This run uses the IHP SG13G2 PDK with a modified .lib file. The gates' delay, capacitance and power values were changed, so the results differ from those of the original IHP SG13G2. The other PDK files (.lef, .gds, wire RC) are unchanged.

`src/rtl/spectrum_display_ctrl_if.sv`:
```
// ---------------------------------------------------------------------------
// spectrum_display_ctrl_if
//   Bundles the FFT writer handshake and the single-port spectrum RAM bus
//   that spectrum_display_ctrl arbitrates.
//
//   Handshake: the writer raises i_wr_req with i_wr_addr/i_wr_data stable and
//   keeps all three held until a cycle where o_wr_ready is also high; that
//   cycle (i_wr_req & o_wr_ready) is the one and only transfer. o_wr_ready
//   does not depend on i_wr_req.
//
//   Signals (direction as seen by the controller):
//     i_wr_req     writer has a bin to store
//     i_wr_addr    bin index
//     i_wr_data    magnitude
//     o_wr_ready   write accepted this cycle when i_wr_req & o_wr_ready
//     o_ram_addr   RAM address
//     o_ram_we     RAM write strobe
//     o_ram_wdata  RAM write data
//     i_ram_rdata  RAM read data, one cycle after the address
//
//   Modports: slave = controller side, master = writer/RAM side.
// ---------------------------------------------------------------------------
interface spectrum_display_ctrl_if #(
   parameter int DATA_W = 9,
   parameter int ADDR_W = 6
);
   logic              i_wr_req;
   logic [ADDR_W-1:0] i_wr_addr;
   logic [DATA_W-1:0] i_wr_data;
   logic              o_wr_ready;
   logic [ADDR_W-1:0] o_ram_addr;
   logic              o_ram_we;
   logic [DATA_W-1:0] o_ram_wdata;
   logic [DATA_W-1:0] i_ram_rdata;

   modport slave (
      input  i_wr_req, i_wr_addr, i_wr_data, i_ram_rdata,
      output o_wr_ready, o_ram_addr, o_ram_we, o_ram_wdata
   );

   modport master (
      output i_wr_req, i_wr_addr, i_wr_data, i_ram_rdata,
      input  o_wr_ready, o_ram_addr, o_ram_we, o_ram_wdata
   );
endinterface

```
`src/rtl/spectrum_display_ctrl.sv`:
```
// ---------------------------------------------------------------------------
// spectrum_display_ctrl
//   Shares one single-port spectrum RAM (one magnitude word per FFT bin)
//   between the FFT result writer and the VGA raster. Active video owns the
//   port and reads one bin per group of 2**BIN_SHIFT columns; the writer only
//   gets the port in blanking. The bar decision is pipelined two cycles and
//   the syncs are delayed to stay aligned with it.
//
//   Optional build macro SPECTRUM_VBLANK_ONLY_EN: when defined, writes are
//   accepted in vertical blanking only, so each frame shows one coherent
//   spectrum. When undefined, horizontal and vertical blanking both accept
//   writes.
//
//   Ports:
//     i_clk           pixel clock
//     i_rst           synchronous, active-high reset
//     i_active_video  raster is in the active area
//     i_x_pos         column (0 outside active)
//     i_y_pos         row (0 outside active)
//     i_hsync/i_vsync syncs from the generator, active low
//     bus             writer handshake + RAM port (slave modport)
//     o_pixel_on      bar pixel lit, 2 cycles after the raster inputs
//     o_hsync/o_vsync syncs delayed 2 cycles to match o_pixel_on
//     o_frame_done    1-cycle pulse when the frame ends (entry to S_VBLANK)
//     o_dbg_state     current FSM state (0 = S_VBLANK, 1 = S_FRAME)
// ---------------------------------------------------------------------------
module spectrum_display_ctrl #(
   parameter int DATA_W    = 9,
   parameter int ADDR_W    = 6,
   parameter int BIN_SHIFT = 3,
   parameter int V_ACTIVE  = 480
) (
   input  logic  i_clk,
   input  logic  i_rst,
   input  logic  i_active_video,
   input  logic [9:0] i_x_pos,
   input  logic [8:0] i_y_pos,
   input  logic  i_hsync,
   input  logic  i_vsync,
   spectrum_display_ctrl_if.slave bus,
   output logic  o_pixel_on,
   output logic  o_hsync,
   output logic  o_vsync,
   output logic  o_frame_done,
   output logic  o_dbg_state
);

   localparam int XBIN_W = 10 - BIN_SHIFT;
   localparam logic [8:0]      Y_LAST   = 9'(V_ACTIVE - 1);
   localparam logic [DATA_W:0] Y_LAST_W = (DATA_W + 1)'(V_ACTIVE - 1);

   typedef enum logic {
      S_VBLANK = 1'b0,
      S_FRAME  = 1'b1
   } state_t;

   state_t state;

   // Stage 1 registers (aligned with the RAM read data)
   logic              active1;
   logic [8:0]        y1;
   logic              bin_valid1;
   logic              hsync1;
   logic              vsync1;

   // ------------------------------------------------------------------
   // Column -> bin. Columns past the last bin still drive a legal address
   // (clamped to the last bin) but are flagged invalid so they stay dark.
   // ------------------------------------------------------------------
   logic [XBIN_W-1:0] x_bin;
   logic              x_in_range;
   logic [ADDR_W-1:0] disp_addr;

   assign x_bin      = XBIN_W'(i_x_pos >> BIN_SHIFT);
   assign x_in_range = ~|(x_bin >> ADDR_W);
   assign disp_addr  = x_in_range ? ADDR_W'(x_bin) : {ADDR_W{1'b1}};

   // ------------------------------------------------------------------
   // Port ownership. Display has absolute priority; a pending write just
   // sees o_wr_ready low and holds its request until blanking.
   // ------------------------------------------------------------------
   logic wr_ready;

   always_comb begin
      wr_ready = !i_active_video && !i_rst;
`ifdef SPECTRUM_VBLANK_ONLY_EN
      wr_ready = wr_ready && (state == S_VBLANK);
`endif
   end

   assign bus.o_wr_ready  = wr_ready;
   assign bus.o_ram_addr  = i_active_video ? disp_addr : bus.i_wr_addr;
   assign bus.o_ram_we    = bus.i_wr_req && wr_ready;
   assign bus.o_ram_wdata = bus.i_wr_data;

   // ------------------------------------------------------------------
   // Bar decision: row y is lit when the bar reaches it, i.e. the distance
   // from the bottom row (V_ACTIVE-1-y) is below the magnitude. Compared
   // one bit wider so magnitudes >= V_ACTIVE simply light the full column.
   // ------------------------------------------------------------------
   logic [DATA_W:0] rows_above_bottom;
   logic            bar_hit;

   assign rows_above_bottom = Y_LAST_W - (DATA_W + 1)'(y1);
   assign bar_hit           = rows_above_bottom < {1'b0, bus.i_ram_rdata};

   // ------------------------------------------------------------------
   // Pipeline + frame FSM. Frame end is the falling edge of active video
   // on the last active row, seen via the stage-1 copies of active and y.
   // ------------------------------------------------------------------
   always_ff @(posedge i_clk) begin
      if (i_rst) begin
         state        <= S_VBLANK;
         active1      <= 1'b0;
         y1           <= '0;
         bin_valid1   <= 1'b0;
         hsync1       <= 1'b1;
         vsync1       <= 1'b1;
         o_pixel_on   <= 1'b0;
         o_hsync      <= 1'b1;
         o_vsync      <= 1'b1;
         o_frame_done <= 1'b0;
      end else begin
         active1      <= i_active_video;
         y1           <= i_y_pos;
         bin_valid1   <= x_in_range;
         hsync1       <= i_hsync;
         vsync1       <= i_vsync;
         o_pixel_on   <= active1 && bin_valid1 && bar_hit;
         o_hsync      <= hsync1;
         o_vsync      <= vsync1;
         o_frame_done <= 1'b0;

         case (state)
            S_VBLANK: begin
               if (i_active_video && (i_x_pos == 10'd0) && (i_y_pos == 9'd0))
                  state <= S_FRAME;
            end
            S_FRAME: begin
               if (active1 && !i_active_video && (y1 == Y_LAST)) begin
                  state        <= S_VBLANK;
                  o_frame_done <= 1'b1;
               end
            end
            default: state <= S_VBLANK;
         endcase
      end
   end

   assign o_dbg_state = (state == S_FRAME);

endmodule

```
`src/flat_wrapper.sv`:
```
// flat-port wrapper written by rule: the top's interface ports become plain ports
module spectrum_display_ctrl_flat 
#(
   parameter int DATA_W    = 9,
   parameter int ADDR_W    = 6,
   parameter int BIN_SHIFT = 3,
   parameter int V_ACTIVE  = 480
)
  (i_clk, i_rst, i_active_video, i_x_pos, i_y_pos, i_hsync, i_vsync, o_pixel_on, o_hsync, o_vsync, o_frame_done, o_dbg_state, bus_i_wr_req, bus_i_wr_addr, bus_i_wr_data, bus_i_ram_rdata, bus_o_wr_ready, bus_o_ram_addr, bus_o_ram_we, bus_o_ram_wdata);
  spectrum_display_ctrl_if #(.DATA_W(DATA_W), .ADDR_W(ADDR_W)) bus_i ();
  input  logic i_clk;
  input  logic i_rst;
  input  logic i_active_video;
  input  logic [9:0] i_x_pos;
  input  logic [8:0] i_y_pos;
  input  logic i_hsync;
  input  logic i_vsync;
  output logic o_pixel_on;
  output logic o_hsync;
  output logic o_vsync;
  output logic o_frame_done;
  output logic o_dbg_state;
  input wire logic [$bits(bus_i.i_wr_req)-1:0] bus_i_wr_req;
  input wire logic [$bits(bus_i.i_wr_addr)-1:0] bus_i_wr_addr;
  input wire logic [$bits(bus_i.i_wr_data)-1:0] bus_i_wr_data;
  input wire logic [$bits(bus_i.i_ram_rdata)-1:0] bus_i_ram_rdata;
  output wire logic [$bits(bus_i.o_wr_ready)-1:0] bus_o_wr_ready;
  output wire logic [$bits(bus_i.o_ram_addr)-1:0] bus_o_ram_addr;
  output wire logic [$bits(bus_i.o_ram_we)-1:0] bus_o_ram_we;
  output wire logic [$bits(bus_i.o_ram_wdata)-1:0] bus_o_ram_wdata;
  assign bus_i.i_wr_req = bus_i_wr_req;
  assign bus_i.i_wr_addr = bus_i_wr_addr;
  assign bus_i.i_wr_data = bus_i_wr_data;
  assign bus_i.i_ram_rdata = bus_i_ram_rdata;
  assign bus_o_wr_ready = bus_i.o_wr_ready;
  assign bus_o_ram_addr = bus_i.o_ram_addr;
  assign bus_o_ram_we = bus_i.o_ram_we;
  assign bus_o_ram_wdata = bus_i.o_ram_wdata;
  spectrum_display_ctrl #(.DATA_W(DATA_W), .ADDR_W(ADDR_W), .BIN_SHIFT(BIN_SHIFT), .V_ACTIVE(V_ACTIVE)) u_core (.i_clk(i_clk), .i_rst(i_rst), .i_active_video(i_active_video), .i_x_pos(i_x_pos), .i_y_pos(i_y_pos), .i_hsync(i_hsync), .i_vsync(i_vsync), .bus(bus_i), .o_pixel_on(o_pixel_on), .o_hsync(o_hsync), .o_vsync(o_vsync), .o_frame_done(o_frame_done), .o_dbg_state(o_dbg_state));
endmodule
```
`config.mk`:
```
export PLATFORM = ihp-sg13g2
export DESIGN_NAME = spectrum_display_ctrl_flat
export DESIGN_NICKNAME = d
export VERILOG_FILES = /design/src/rtl/spectrum_display_ctrl_if.sv /design/src/rtl/spectrum_display_ctrl.sv /design/src/flat_wrapper.sv
export SDC_FILE = /design/constraint.sdc
export NUM_CORES = 1
export LEC_CHECK = 0
export ABC_AREA = 1
export BUFFER_PORTS_ARGS = -buffer_cell sg13g2_buf_2
export CAP_MARGIN = 20
export CELL_PAD_IN_SITES_DETAIL_PLACEMENT = 1
export CELL_PAD_IN_SITES_GLOBAL_PLACEMENT = 1
export CORE_MARGIN = 22
export CORE_UTILIZATION = 34
export CTS_CLUSTER_DIAMETER = 60
export DETAILED_ROUTE_END_ITERATION = 10
export GPL_TIMING_DRIVEN = 0
export LIB_FILES = /design/modified/sg13g2_stdcell_typ_1p20V_25C.lib
export PLACE_DENSITY = 0.94
export SETUP_SLACK_MARGIN = 0.5
export SYNTH_ARGS = -nofsm -noshare
export SYNTH_HDL_FRONTEND = slang
export SYNTH_SLANG_ARGS = --single-unit
```
`constraint.sdc`:
```
create_clock -name i_clk -period 1.9 [get_ports i_clk]
set_clock_uncertainty 0.2 [all_clocks]
set_input_delay 0 -clock i_clk [delete_from_list [all_inputs] [get_ports i_clk]]
set_output_delay 0 -clock i_clk [all_outputs]
set_load 0.1 [all_outputs]
```
`ihp-sg13g2_excerpts/config.mk`:
```
# From ihp-sg13g2/config.mk (excerpt)
# A value set with ?= is a default, which the design's own settings replace.
export DONT_USE_CELLS += \
sg13g2_lgcp_1 \
sg13g2_sighold \
sg13g2_slgcp_1 \
sg13g2_dfrbp_2
export MIN_ROUTING_LAYER    ?= Metal2
export MAX_ROUTING_LAYER    ?= Metal5
```
`ihp-sg13g2_excerpts/tech.lef`:
```
# From ihp-sg13g2/lef/sg13g2_tech.lef (excerpt)
LAYER Metal2
  TYPE ROUTING ;
  DIRECTION VERTICAL ;
  PITCH 0.48 ;
  WIDTH 0.20 ;
END Metal2
LAYER Metal3
  TYPE ROUTING ;
  DIRECTION HORIZONTAL ;
  PITCH 0.42 ;
  WIDTH 0.20 ;
END Metal3
LAYER Metal4
  TYPE ROUTING ;
  DIRECTION VERTICAL ;
  PITCH 0.48 ;
  WIDTH 0.20 ;
END Metal4
LAYER Metal5
  TYPE ROUTING ;
  DIRECTION HORIZONTAL ;
  PITCH 0.42 ;
  WIDTH 0.20 ;
END Metal5
# From ihp-sg13g2/lef/sg13g2_stdcell.lef (excerpt)
SITE CoreSite
  CLASS CORE ;
  SIZE 0.48 BY 3.78 ;
END CoreSite
```
`ihp-sg13g2_excerpts/setRC.tcl`:
```
# From ihp-sg13g2/setRC.tcl (excerpt)
# Resistance in kohm and capacitance in pF, per um of wire. Final timing uses extracted values instead.
set_layer_rc -layer Metal2 -resistance 2.53519E-03 -capacitance 1.69121E-04
set_layer_rc -layer Metal3 -resistance 1.54329E-03 -capacitance 1.82832E-04
set_layer_rc -layer Metal4 -resistance 6.31424E-04 -capacitance 1.66454E-04
set_layer_rc -layer Metal5 -resistance 6.84051E-04 -capacitance 8.57431E-05
set_wire_rc -signal -resistance 2.07259E-03 -capacitance 1.73072E-04
set_wire_rc -clock -resistance 2.48603E-03 -capacitance 1.44812E-04
```
`ihp-sg13g2_excerpts/modified/cells.lib`:
```
/* modified .lib: these are not the original PDK's values */
/* Excerpt of the modified library that the flow read. Cells: for some kinds of gate, the type with
   the most total area after synthesis (run 1). Some cells of the worst setup path after layout (run
   1) are included. Delay tables are given for some arcs of that path, cut to the rows and columns
   near its slews and loads. The other tables are samples, cut to their first index points.
   Everything else is left out. */
/* /design/modified/sg13g2_stdcell_typ_1p20V_25C.lib (modified) */
library (sg13g2_stdcell_typ_1p20V_25C) {
  delay_model : table_lookup;
  capacitive_load_unit (1,pf);
  leakage_power_unit : "1pW";
  time_unit : "1ns";
  voltage_unit : "1V";
  nom_voltage : 1.2;
  power_lut_template (POWER_7x7ds1) {
    variable_1 : input_transition_time;
    variable_2 : total_output_net_capacitance;
  }
  lu_table_template (TIMING_DELAY_7x7ds1) {
    variable_1 : input_net_transition;
    variable_2 : total_output_net_capacitance;
  }
  power_lut_template (passive_POWER_7x1ds1) {
    variable_1 : input_transition_time;
  }
  cell (sg13g2_a22oi_1) {
    area : 10.8486;
    cell_leakage_power : 168.027;
    pin (Y) {
      direction : "output";
      function : "!((A1*A2)+(B1*B2))";
      max_capacitance : 0.3;
      timing () {
        related_pin : "A1";
        timing_sense : negative_unate;
        timing_type : combinational;
        cell_rise (TIMING_DELAY_7x7ds1) {
          index_1 ("0.0186, 0.0966");
          index_2 ("0.001, 0.0234");
          values ( \
            "0.0735424, 0.252348", \
            "0.111558, 0.297644" \
          );
        }
      }
    }
    pin (A1) {
      direction : "input";
      capacitance : 0.0026691;
    }
    pin (A2) {
      direction : "input";
      capacitance : 0.00266229;
    }
    pin (B1) {
      direction : "input";
      capacitance : 0.00261257;
    }
    pin (B2) {
      direction : "input";
      capacitance : 0.00259324;
    }
  }
  cell (sg13g2_and2_1) {
    area : 9.072;
    cell_leakage_power : 202.287;
    pin (X) {
      direction : "output";
      function : "(A*B)";
      max_capacitance : 0.3;
      timing () {
        related_pin : "A";
        timing_sense : positive_unate;
        timing_type : combinational;
        cell_rise (TIMING_DELAY_7x7ds1) {
          index_1 ("0.0186, 0.0966, 0.174");
          index_2 ("0.001, 0.0234, 0.039");
          values ( \
            "0.0921535, 0.187764, 0.248511", \
            "0.136897, 0.233861, 0.294502", \
            "0.166259, 0.264371, 0.325327" \
          );
        }
      }
    }
    pin (A) {
      direction : "input";
      capacitance : 0.00200862;
    }
    pin (B) {
      direction : "input";
      capacitance : 0.00200353;
    }
  }
  cell (sg13g2_buf_1) {
    area : 7.2576;
    cell_leakage_power : 169.888;
    pin (X) {
      direction : "output";
      function : "A";
      max_capacitance : 0.3;
    }
    pin (A) {
      direction : "input";
      capacitance : 0.00185598;
    }
  }
  cell (sg13g2_buf_2) {
    area : 9.072;
    pin (X) {
      direction : "output";
      function : "A";
      max_capacitance : 0.6;
      timing () {
        related_pin : "A";
        timing_sense : positive_unate;
        timing_type : combinational;
        cell_fall (TIMING_DELAY_7x7ds1) {
          index_1 ("0.0186, 0.0966, 0.174");
          index_2 ("0.001, 0.0468");
          values ( \
            "0.0982868, 0.197334", \
            "0.156699, 0.25784", \
            "0.195103, 0.29931" \
          );
        }
      }
    }
    pin (A) {
      direction : "input";
      capacitance : 0.00214779;
    }
  }
  cell (sg13g2_dfrbpq_1) {
    area : 48.9888;
    cell_leakage_power : 561.568;
    pin (Q) {
      direction : "output";
      function : "IQ";
      max_capacitance : 0.3;
      timing () {
        related_pin : "CLK";
        timing_sense : non_unate;
        timing_type : rising_edge;
        cell_rise (TIMING_DELAY_7x7ds1) {
          index_1 ("0.0186, 0.0966, 0.174");
          index_2 ("0.001, 0.0234, 0.039");
          values ( \
            "0.165691, 0.234849, 0.280764", \
            "0.205516, 0.275284, 0.321322", \
            "0.232725, 0.302365, 0.348391" \
          );
        }
      }
    }
    pin (CLK) {
      direction : "input";
      capacitance : 0.00318513;
      internal_power () {
        rise_power (passive_POWER_7x1ds1) {
          index_1 ("0.0186, 0.0966");
          values ( \
            "0.00950025, 0.00916803" \
          );
        }
      }
    }
    pin (D) {
      direction : "input";
      capacitance : 0.00163256;
    }
    pin (RESET_B) {
      direction : "input";
      capacitance : 0.00584966;
    }
    ff (IQ,IQN) {
      clear : "RESET_B'";
      clocked_on : "CLK";
      next_state : "D";
    }
  }
  cell (sg13g2_inv_1) {
    area : 5.4432;
    cell_leakage_power : 73.0837;
    pin (Y) {
      direction : "output";
      function : "!(A)";
      max_capacitance : 0.3;
      timing () {
        related_pin : "A";
        timing_sense : negative_unate;
        timing_type : combinational;
        cell_rise (TIMING_DELAY_7x7ds1) {
          index_1 ("0.0186, 0.0966, 0.174");
          index_2 ("0.001, 0.0234, 0.039");
          values ( \
            "0.0180969, 0.0747093, 0.112761", \
            "0.0350534, 0.112094, 0.151661", \
            "0.0435242, 0.141706, 0.185889" \
          );
        }
      }
      internal_power () {
        related_pin : "A";
        rise_power (POWER_7x7ds1) {
          index_1 ("0.0186, 0.0966");
          index_2 ("0.001, 0.0234, 0.039");
          values ( \
            "0.00147282, 0.00189395, 0.00188816", \
            "0.00147238, 0.00165952, 0.00173388" \
          );
        }
      }
    }
    pin (A) {
      direction : "input";
      capacitance : 0.00240866;
    }
  }
  cell (sg13g2_nand2_1) {
    area : 7.2576;
    cell_leakage_power : 99.1196;
    pin (Y) {
      direction : "output";
      function : "!(A*B)";
      max_capacitance : 0.3;
    }
    pin (A) {
      direction : "input";
      capacitance : 0.00331882;
    }
    pin (B) {
      direction : "input";
      capacitance : 0.00342484;
    }
  }
  cell (sg13g2_nand4_1) {
    area : 10.8864;
    pin (Y) {
      direction : "output";
      function : "!(A*B*C*D)";
      max_capacitance : 0.3;
      timing () {
        related_pin : "A";
        timing_sense : negative_unate;
        timing_type : combinational;
        cell_fall (TIMING_DELAY_7x7ds1) {
          index_1 ("0.0186, 0.0966");
          index_2 ("0.001, 0.0234");
          values ( \
            "0.0834276, 0.344867", \
            "0.121594, 0.393471" \
          );
        }
      }
    }
    pin (A) {
      direction : "input";
      capacitance : 0.00330168;
    }
    pin (B) {
      direction : "input";
      capacitance : 0.00346189;
    }
    pin (C) {
      direction : "input";
      capacitance : 0.00348343;
    }
    pin (D) {
      direction : "input";
      capacitance : 0.00344924;
    }
  }
  cell (sg13g2_nor2_1) {
    area : 7.2576;
    cell_leakage_power : 63.0219;
    pin (Y) {
      direction : "output";
      function : "!(A+B)";
      max_capacitance : 0.3;
      timing () {
        related_pin : "A";
        timing_sense : negative_unate;
        timing_type : combinational;
        cell_fall (TIMING_DELAY_7x7ds1) {
          index_1 ("0.0186, 0.0966");
          index_2 ("0.001, 0.0234");
          values ( \
            "0.0311823, 0.0950578", \
            "0.0637815, 0.152826" \
          );
        }
      }
      internal_power () {
        related_pin : "B";
        rise_power (POWER_7x7ds1) {
          index_1 ("0.0186, 0.0966, 0.174");
          index_2 ("0.001, 0.0234, 0.039");
          values ( \
            "0.00214703, 0.00254861, 0.00255102", \
            "0.00206685, 0.00230515, 0.00233929", \
            "0.00221496, 0.00228389, 0.00230219" \
          );
        }
      }
    }
    pin (A) {
      direction : "input";
      capacitance : 0.00240214;
    }
    pin (B) {
      direction : "input";
      capacitance : 0.00230606;
    }
  }
  cell (sg13g2_o21ai_1) {
    area : 9.072;
    cell_leakage_power : 158.3;
    pin (Y) {
      direction : "output";
      function : "!((A1+A2)*B1)";
      max_capacitance : 0.3;
      timing () {
        related_pin : "A1";
        timing_sense : negative_unate;
        timing_type : combinational;
        cell_rise (TIMING_DELAY_7x7ds1) {
          index_1 ("0.0186, 0.0966");
          index_2 ("0.001, 0.0234, 0.039");
          values ( \
            "0.0741941, 0.248226, 0.367392", \
            "0.105837, 0.284196, 0.403676" \
          );
        }
      }
    }
    pin (A1) {
      direction : "input";
      capacitance : 0.00350641;
    }
    pin (A2) {
      direction : "input";
      capacitance : 0.00347422;
    }
    pin (B1) {
      direction : "input";
      capacitance : 0.00333802;
    }
  }
  cell (sg13g2_tiehi) {
    area : 7.2576;
    cell_leakage_power : 73.7439;
    pin (L_HI) {
      direction : "output";
      function : "1";
    }
  }
  cell (sg13g2_xnor2_1) {
    area : 14.5152;
    cell_leakage_power : 292.15;
    pin (Y) {
      direction : "output";
      function : "!(A^B)";
      max_capacitance : 0.3;
      timing () {
        related_pin : "A";
        timing_sense : non_unate;
        timing_type : combinational;
        cell_rise (TIMING_DELAY_7x7ds1) {
          index_1 ("0.0186, 0.0966");
          index_2 ("0.001, 0.0234");
          values ( \
            "0.056028, 0.192007", \
            "0.0843959, 0.22514" \
          );
        }
      }
    }
    pin (A) {
      direction : "input";
      capacitance : 0.00444121;
    }
    pin (B) {
      direction : "input";
      capacitance : 0.00401976;
    }
  }
}
```
# results with the modified .lib
Cells and area after synthesis (run 1), for the excerpt's cell types
instances and area
  cell type                      number  total area (um^2)
  dfrbpq_1                       18      881.8
  nor2_1                         20      145.2
  inv_1                          26      141.5
  a22oi_1                        8       86.8
  buf_1                          10      72.6
  nand2_1                        8       58.1
  nand4_1                        3       32.7
  o21ai_1                        3       27.2
  and2_1                         2       18.1
  xnor2_1                        1       14.5
  tiehi                          1       7.3
  types not in the excerpt (13)  34      401.0
  all cells                      134     1886.7

Cell delays on the worst setup path of the routed design (run 1)
With extracted wires. A load is pins plus wire; the timer also models wire resistance, so a delay can differ from the table's value at that load.

start of the path
  path kind = in2reg
  input arrival = 0.0000 ns

arcs
  cell type      timing arc  edges         input wire delay (ns)  input slew (ns)  load capacitance (pF)  arc delay (ns)  output arrival (ns)
  buf_2          A -> X      fall -> fall  0.0000                 0.0001           0.0161                 0.1168          0.1169
  nor2_1         A -> Y      fall -> rise  0.0002                 0.0580           0.0094                 0.1291          0.2462
  dlygate4sd3_1  A -> X      rise -> rise  0.0000                 0.1208           0.0078                 0.6744          0.9206
  nand4_1        A -> Y      rise -> fall  0.0001                 0.0831           0.0091                 0.2124          1.1332
  nor3_2         A -> Y      fall -> rise  0.0001                 0.1993           0.0032                 0.1531          1.2864
  nor2_1         A -> Y      rise -> fall  0.0000                 0.0889           0.0065                 0.0816          1.3680
  inv_1          A -> Y      fall -> rise  0.0001                 0.0527           0.0048                 0.0366          1.4047

end of the path
  data arrival time = 1.4048 ns
  data required time = 1.8983 ns
  path slack = 0.4936 ns

# results with the modified .lib
==> results.yml, run 1 <==
hold_path:
  hold_path.class: "input port to register"
routing:
  vias: 1121
  wire_per_inst_um: 24.7
  routed_wl_mm: 6.13
  final_antenna_net_count: 0
  wl_metal2_mm: 3.59
  routed-wl-metal4_um: 7
  firstDrtPassIters: 4
  drt_iter0_markers: 35
  drcViolationCount: 0
  via_per_inst: 4.52
  wl_metal3_mm: 2.53
clock_tree:
  htree_levels: 2
  cts_buffers: 5
  clkSinkCount: 18
  clk_latency_ns: 0.32
  cts_root_buffer: "buf_4"
  tritoncts: "done"
  cts.path.max_buffers: 2
  postCtsSetupRepairBufs: 0
  path_clk_slew_ns: 0.07
critical_path:
  cp-endpoint: "u_core.o_dbg_state$_SDFF_PP0_"
  start_kind: "input port"
  max_stage_delay_ns: 0.67
  crit_path_start: "i_x_pos[9]"
  required_ns: 1.90
  cp_num_cells: 7
  crit_path_cell_trace: "buf_2, nor2_1, dlygate4sd3_1, nand4_1, nor3_2, nor2_1, inv_1"
  cp_num_buf_inv: 3
  cp_common_cell: "nor2_1"
  crit_fanout: 4
  crit_type: "input port to register"
  end_kind: "register"
  critical-path-top-delay-family: "buffers and inverters"
  worst-r2r-cell-count: 5
  worstPathArrival_ns: 1.40
  ff2ff_setup_slack_ns: 0.72
  cpMaxStageDelayCell: "dlygate4sd3_1"
  worstReg2RegStart: "u_core.y1[6]$_SDFF_PP0_"
  r2r-end: "u_core.o_pixel_on$_SDFF_PP0_"
finish:
  final_common_cell: "buf_2"
  layout-drive-gt1-share_pct: 33.1
  fin_nets: 297
  n_antenna_cell: 0
  fin_area_um2: 3180
  syn2layout_area_growth_pct: 68.6
  final_cell_mix: "buf_2, inv_1, dlygate4sd3_1"
timing:
  finalMaxSlewViolations: 0
  finalSetupViolCount: 0
  drv_fanout: 0
  fin_crit_sh_pct: 74.0
  tightest_slew_ns: 0.361
  slew_headroom_pct: 85.6
  timing.setup.tns_ns: 0
  rsz0062_at_grt: "yes"
  max_freq_mhz: 711
  hold_violations: 0
  fin_crit_ns: 1.41
yosys:
  synth_ff_type: "dfrbpq_1"
  ys_seq_area_share_pct: 46.7
  synth.avg_cell_area_um2: 14.1
  synth-warning-count: 1
  synthesis.area_um2: 1890
  synth_cell_type_count: 24
  synth_seq_cells: 18
  yosys.area.top_type: "dfrbpq_1"
  yosys.area.top_type_share_pct: 46.7
  synth_area_leaders: "dfrbpq_1, nor2_1, inv_1, nor2b_1, a22oi_1"
  synth_cells: 134
power_and_ir_drop:
  powerDensity_nw_per_um2: 265
  irDropWorstVdd_uv: 1470
  leakagePower_nw: 170
place:
  gp_congestion: 0.603
  place_area_um2: 2580
  port_buffers: 60
  dp_hpwl_mm: 4.48
floorplanning:
  row_count: 19
  ioPinCount: 71
  die_area_um2: 14000
  chipWidth_um: 118
  taps: 0
  initial_core_util_pct: 35.3
  core-area_um2: 5340
  die_h_um: 118
global_route:
  grt_pass1_vias: 1258
  grt_max_degree: 9
  grt_pass1_wl_mm: 8.88
  grt_util_all_layers_pct: 6.03
  grt_overflow: 0
  antenna_found_initial: 0
outcome:
  status: "complete, no violations"
run:
  cap_violations: 0
==> flip-flops by register name, summed over array words and instances (netlist names) <==
name and flops:
u_core.hsync1 1, u_core.o_hsync 1, u_core.bin_valid1 1, u_core.y1 9
u_core.o_pixel_on 1, u_core.active1 1, u_core.o_frame_done 1, u_core.o_dbg_state 1
u_core.vsync1 1, u_core.o_vsync 1
==> cells in the mapped netlist (3+ instances only) <==
master and number:
nor2b_2 3, nand2_1 8, nor2b_1 13, o21ai_1 3, nor2_1 20, dfrbpq_1 18
a22oi_1 8, nand4_1 3, inv_1 26, buf_1 10
==> power by group <==
part | internal, mW | switching [mW]
Sequential | 0.443 | 0.00537
Combinational | 0.0768 | 0.132
Clock | 0.0936 | 0.0905
Total | 0.614 | 0.228
==> logic make-up after synthesis <==
| family | after synthesis | synth area share, % |
|---|---|---|
| compound gates | 12 | 6.52 |
| xor+xnor | 2 | 1.54 |
| buf+inv | 39 | 14.2 |
| flops | 18 | 46.7 |
| other cells | 1 | 0.385 |
| simple gates | 62 | 30.6 |
==> per-stage QoR <==
| stage | setup slack [ns] | total power, mW | hold WS (ns) | utilization (%) | instances |
|---|---|---|---|---|---|
| detailed placement | 0.513 | 0.630 | 0.00452 | 48.3 | 214 |
| global route | 0.505 | 0.874 | 0.0364 | 59.5 | 248 |
| finish | 0.494 | 0.842 | 0.00953 | 59.5 | 248 |
| floorplan | 0.534 | 0.583 | -0.135 | - | 151 |
| CTS | 0.520 | 0.835 | 0.0139 | 58.4 | 248 |
| global placement | 0.762 | 0.625 | -0.00587 | 47.9 | 211 |
==> repair_timing <==
action | CTS | global route
resized for setup | 0 | 11
endpoints found under the hold margin | 18 | 0
setup endpoints to repair | 0 | 5
hold buffers | 27 | 0
==> cell type report <==
| class | count | area [µm²] |
|---|---|---|
| fillers | 394 | 2160 |
| repair buffers | 90 | 1060 |
| flip-flops and latches | 18 | 882 |
| multi-input cells | 76 | 737 |
| inverters | 27 | 149 |
| tie cells | 18 | 131 |
| plain buffers | 12 | 120 |
| clock buffers | 7 | 102 |
==> per-layer routing <==
layer / track usage, % / part of all wire (%) / vias to the layer above
Metal3: 8.87 / 41 / 4
Metal5: 0 / 0 / -
Metal2: 16.1 / 59 / 486
Metal4: 0.0681 / 0.11 / 0
Metal1: - / - / 631
==> tightest hold or removal path, cell delays in order <==
cell and delay [ns]:
buf_2 0.10, a22oi_1 0.08, nor2b_1 0.10, nor2b_2 0.07, nor2b_2 0.05, nor2b_2 0.05
==> how the worst min path moves through the flow <==
stage	start	depth (start not counted)	to
5_1_grt	bus_i_ram_rdata[5]	6	u_core.o_pixel_on$_SDFF_PP0_
3_3_place_gp	i_rst	2	u_core.active1$_SDFF_PP0_
4_1_cts	bus_i_ram_rdata[5]	6	u_core.o_pixel_on$_SDFF_PP0_
6_report	bus_i_ram_rdata[5]	6	u_core.o_pixel_on$_SDFF_PP0_
3_5_place_dp	i_hsync	3	u_core.hsync1$_SDFF_PP1_
2_1_floorplan	i_x_pos[9]	1	u_core.bin_valid1$_SDFF_PP0_
Power figures use the tool's default switching activity.
==> inputs of run 2 (changes only) <==
--- a/config.mk
+++ b/config.mk
@@ -11,12 +11,12 @@
 export CELL_PAD_IN_SITES_DETAIL_PLACEMENT = 1
 export CELL_PAD_IN_SITES_GLOBAL_PLACEMENT = 1
 export CORE_MARGIN = 22
-export CORE_UTILIZATION = 34
+export CORE_UTILIZATION = 32
 export CTS_CLUSTER_DIAMETER = 60
 export DETAILED_ROUTE_END_ITERATION = 10
 export GPL_TIMING_DRIVEN = 0
 export LIB_FILES = /design/modified/sg13g2_stdcell_typ_1p20V_25C.lib
-export PLACE_DENSITY = 0.94
+export PLACE_DENSITY = 0.9
 export SETUP_SLACK_MARGIN = 0.5
 export SYNTH_ARGS = -nofsm -noshare
 export SYNTH_HDL_FRONTEND = slang
==> constraint.sdc (replaced) <==
create_clock -name i_clk -period 1.3 [get_ports i_clk]
set_clock_uncertainty 0.2 [all_clocks]
set_input_delay 0 -clock i_clk [delete_from_list [all_inputs] [get_ports i_clk]]
set_output_delay 0 -clock i_clk [all_outputs]
set_load 0.1 [all_outputs]
# results with the modified .lib
==> results.yml, run 2 (same netlist as run 1, synthesis figures left out) <==
outcome:
  status: "finished with violations"
  violations: "hold timing"
power_and_ir_drop:
  leakagePower_nw: 209
  irDropWorstVdd_uv: 8150
  powerDensity_nw_per_um2: 378
floorplanning:
  taps: 0
  die_h_um: 121
  row_count: 20
  chipWidth_um: 121
  core-area_um2: 5770
  initial_core_util_pct: 32.7
  ioPinCount: 71
  die_area_um2: 14600
timing:
  rsz0062_at_grt: "yes"
  finalSetupViolCount: 0
  finalMaxSlewViolations: 0
  max_freq_mhz: 834
  hold_violations: 17
  drv_fanout: 0
  slew_headroom_pct: 86.0
  holdWs_ns: -0.295
  tightest_slew_ns: 0.351
  fin_crit_ns: 1.20
  fin_crit_sh_pct: 92.2
routing:
  drcViolationCount: 0
  routed_wl_mm: 5.62
  firstDrtPassIters: 4
  drt_iter0_markers: 35
  wire_per_inst_um: 24.5
  final_antenna_net_count: 0
  via_per_inst: 4.60
  vias: 1054
critical_path:
  crit_fanout: 3
  start_kind: "register"
  required_ns: 1.28
  end_kind: "register"
  worstPathArrival_ns: 1.18
  crit_type: "register to register"
clock_tree:
  path_clk_slew_ns: 0.07
  cts_root_buffer: "buf_4"
  clk_latency_ns: 0.30
  htree_levels: 2
  cts_buffers: 5
  clkSinkCount: 18
  cts.path.max_buffers: 2
  tritoncts: "done"
finish:
  largest-register: "u_core.y1"
  final_cell_mix: "buf_2, inv_1, buf_1, tiehi, nor2_1"
  fin_area_um2: 3290
  fin_nets: 277
  layout-drive-gt1-share_pct: 45.0
  final_common_cell: "buf_2"
  largest_register_ff_count: 9
  n_antenna_cell: 0
  postLayoutCoreUtil_pct: 57.1
  syn2layout_area_growth_pct: 74.6
global_route:
  grt_max_degree: 9
  antenna_found_initial: 0
  grt_overflow: 0
  grt_util_all_layers_pct: 5.32
  grt_pass1_vias: 1162
  grt_pass1_wl_mm: 8.17
place:
  port_buffers: 60
  dp_hpwl_mm: 4.58
  gp_congestion: 0.586
  place_area_um2: 2660
run:
  cap_violations: 0
hold_path:
  hold_path.class: "input port to register"
## run 2: cell count changes in the layout (fill, tap and decap cells not counted), sizes merged
| cell | delta |
|---|---|
| buf | +8 |
| dlygate4sd3 | -25 |
| dlygate4sd2 | -2 |
## run 2: what timing repair did
item,4_1_cts,5_1_grt
setup buffers,5,2
endpoints found under the hold margin,18,17
gates resized for setup,52,7
endpoints found under the setup margin,24,17
pin swaps,9,6
## run 2: final cells by class
cell class / count / area, µm²
flip-flops and latches: 18 / 900
plain buffers: 12 / 163
clock buffers: 8 / 109
multi-input cells: 76 / 766
tie cells: 18 / 131
inverters: 27 / 176
fillers: 409 / 2470
repair buffers: 70 / 1050
## run 2: per-layer routing
| layer | track usage [%] | vias to the layer above | wire length, µm |
|---|---|---|---|
| Metal1 | - | 593 | - |
| Metal2 | 14.5 | 453 | 3290 |
| Metal3 | 7.66 | 8 | 2310 |
| Metal4 | 0 | 0 | 27 |
| Metal5 | 0 | - | 0 |
## run 2: worst paths after layout
path                             from                      endpoint  slack (ns)  depth (start not counted)
max           u_core.y1[2]$_SDFF_PP0_  u_core.o_pixel_on$_SDFF_PP0_        0.10                         10
min reg2reg  u_core.vsync1$_SDFF_PP1_     u_core.o_vsync$_SDFF_PP1_        0.11                          2
min                        i_y_pos[4]       u_core.y1[4]$_SDFF_PP0_       -0.29                          2
max reg2reg   u_core.y1[2]$_SDFF_PP0_  u_core.o_pixel_on$_SDFF_PP0_        0.10                         10
## run 2: report_power, final
group / internal (mW) / switching (mW)
Sequential: 0.652 / 0.00939
Clock: 0.143 / 0.133
Combinational: 0.116 / 0.193
## run 2: worst max-delay path, stage by stage (launching register included)
cell	delay (ns)
dfrbpq_2	0.23
nor2_2	0.05
nor2_2	0.09
nand2_2	0.09
nor2_2	0.06
nor2_1	0.05
nor2b_1	0.07
nor2b_1	0.06
nor2b_2	0.07
nor2b_2	0.05
nor2b_2	0.06
## run 2: metrics by stage
stage	TNS (ns)	power [mW]	setup WS (ns)	std cells	hold WS, ns
detailed placement	-0.717	0.931	-0.165	214	0.00686
global route	-0.0135	1.30	-0.0135	229	-0.314
floorplan	0	0.859	0.0558	151	-0.135
finish	0	1.25	0.102	229	-0.295
CTS	0	1.25	0.105	227	-0.311
global placement	0	0.921	0.166	211	-0.0256
==> inputs of run 3 (changes only) <==
--- a/config.mk
+++ b/config.mk
@@ -11,13 +11,16 @@
 export CELL_PAD_IN_SITES_DETAIL_PLACEMENT = 1
 export CELL_PAD_IN_SITES_GLOBAL_PLACEMENT = 1
 export CORE_MARGIN = 22
-export CORE_UTILIZATION = 32
+export CORE_UTILIZATION = 33
+export CTS_BUF_LIST = sg13g2_buf_8
 export CTS_CLUSTER_DIAMETER = 60
 export DETAILED_ROUTE_END_ITERATION = 10
+export GPL_ROUTABILITY_DRIVEN = 0
 export GPL_TIMING_DRIVEN = 0
 export LIB_FILES = /design/modified/sg13g2_stdcell_typ_1p20V_25C.lib
-export PLACE_DENSITY = 0.9
+export PLACE_DENSITY = 0.92
 export SETUP_SLACK_MARGIN = 0.5
+export SKIP_LAST_GASP = 1
 export SYNTH_ARGS = -nofsm -noshare
 export SYNTH_HDL_FRONTEND = slang
 export SYNTH_SLANG_ARGS = --single-unit
# results with the modified .lib
==> results.yml, run 3 (same netlist as run 1, synthesis figures left out) <==
outcome:
  status: "finished with violations"
  violations: "hold timing"
critical_path:
  cp_common_cell: "nor2b_2"
  max_stage_delay_ns: 0.21
  worstPathArrival_ns: 1.04
  crit_fanout: 3
  ff2ff_setup_slack_ns: 0.17
  crit_type: "register to register"
  required_ns: 1.21
  cp_num_buf_inv: 0
  end_kind: "register"
  cpMaxStageDelayCell: "dfrbpq_2"
  critical-path-top-delay-family: "simple AND/OR/NAND/NOR gates"
  crit_path_cell_trace: "nor2_2, nor2_2, nand2_2, nor2_1, nor2_1, nor2b_1, nor2b_1, nor2b_2, nor2b_2, nor2b_2"
  start_kind: "register"
timing:
  finalMaxSlewViolations: 0
  hold_violations: 16
  fin_crit_sh_pct: 87.3
  max_freq_mhz: 882
  fin_crit_ns: 1.13
  slew_headroom_pct: 85.9
  drv_fanout: 0
  tightest_slew_ns: 0.354
  finalSetupViolCount: 0
  timing.setup.tns_ns: 0
  holdWs_ns: -0.219
  setup_slack_ns: 0.166
  rsz0062_at_grt: "yes"
global_route:
  grt_pass1_vias: 1149
  grt_util_all_layers_pct: 5.70
  grt_overflow: 0
  antenna_found_initial: 0
  grt_pass1_wl_mm: 8.50
  grt_max_degree: 9
finish:
  largest-register: "u_core.y1"
  nFillCells: 367
  n_antenna_cell: 0
  syn2layout_area_growth_pct: 76.6
  final_cells: 232
  postLayoutCoreUtil_pct: 61.6
  layout-drive-gt1-share_pct: 42.7
  final_cell_mix: "buf_2, inv_1, buf_1"
  final_common_cell: "buf_2"
  fin_area_um2: 3330
  largest_register_ff_count: 9
  fin_nets: 280
clock_tree:
  cts_root_buffer: "buf_8"
  cts.path.max_buffers: 2
  cts_buffers: 5
  path_clk_slew_ns: 0.04
  clkSinkCount: 18
  tritoncts: "done"
  clk_latency_ns: 0.23
  htree_levels: 2
floorplanning:
  die_h_um: 120
  core-area_um2: 5410
  taps: 0
  initial_core_util_pct: 34.9
  chipWidth_um: 120
  ioPinCount: 71
  row_count: 19
  die_area_um2: 14300
power_and_ir_drop:
  leakagePower_nw: 180
  total_power_mw: 1.33
  irDropWorstVdd_uv: 6140
  powerDensity_nw_per_um2: 398
place:
  port_buffers: 60
  place_area_um2: 2660
  preCtsSetupSlack_ns: -0.191
  dp_cells: 214
  dp_hpwl_mm: 4.27
run:
  cap_violations: 0
routing:
  final_antenna_net_count: 0
  wl_metal2_mm: 3.31
  drcViolationCount: 0
  highest_layer: "Metal4"
  via_per_inst: 4.54
  wl_metal3_mm: 2.40
  wire_per_inst_um: 24.6
  firstDrtPassIters: 3
  routed-wl-metal4_um: 5
  routed_wl_mm: 5.72
  drt_iter0_markers: 49
  vias: 1053
hold_path:
  hold_path.class: "input port to register"
## run 3: cell type report
cell class,count,area [µm²],area share (%)
buffer,12,165,4.95
clock buffer,5,118,3.54
clock inverter,3,16.3,0.490
inverter,27,176,5.28
multi-input combinational,76,766,23.0
sequential,18,896,26.9
tie,18,131,3.92
timing repair buffer,73,1070,32.0
## run 3: worst paths after layout
check,start,to,cells past startpoint
max reg2reg,u_core.y1[3]$_SDFF_PP0_,u_core.o_pixel_on$_SDFF_PP0_,10
min reg2reg,u_core.vsync1$_SDFF_PP1_,u_core.o_vsync$_SDFF_PP1_,2
max,u_core.y1[3]$_SDFF_PP0_,u_core.o_pixel_on$_SDFF_PP0_,10
min,i_vsync,u_core.vsync1$_SDFF_PP1_,3
## run 3: power by group
group	internal (mW)	switching [mW]
clock	0.204	0.146
combinational	0.118	0.194
sequential	0.655	0.00863
## run 3: layer usage
layer / GRT usage [%] / up-vias
Metal5: 0 / -
Metal3: 8.52 / 2
Metal2: 15.1 / 447
Metal4: 0 / 0
Metal1: - / 604
## run 3: what timing repair did
action	in CTS	in global routing
pin swaps	9	11
setup buffers	4	6
endpoints found under the setup margin	24	23
gates resized for setup	49	9
hold endpoints to repair	17	16
## run 3: tightest hold or removal path, cell delays in order
cell    delay (ns)
buf_2         0.09
nor2_1        0.04
inv_1         0.02
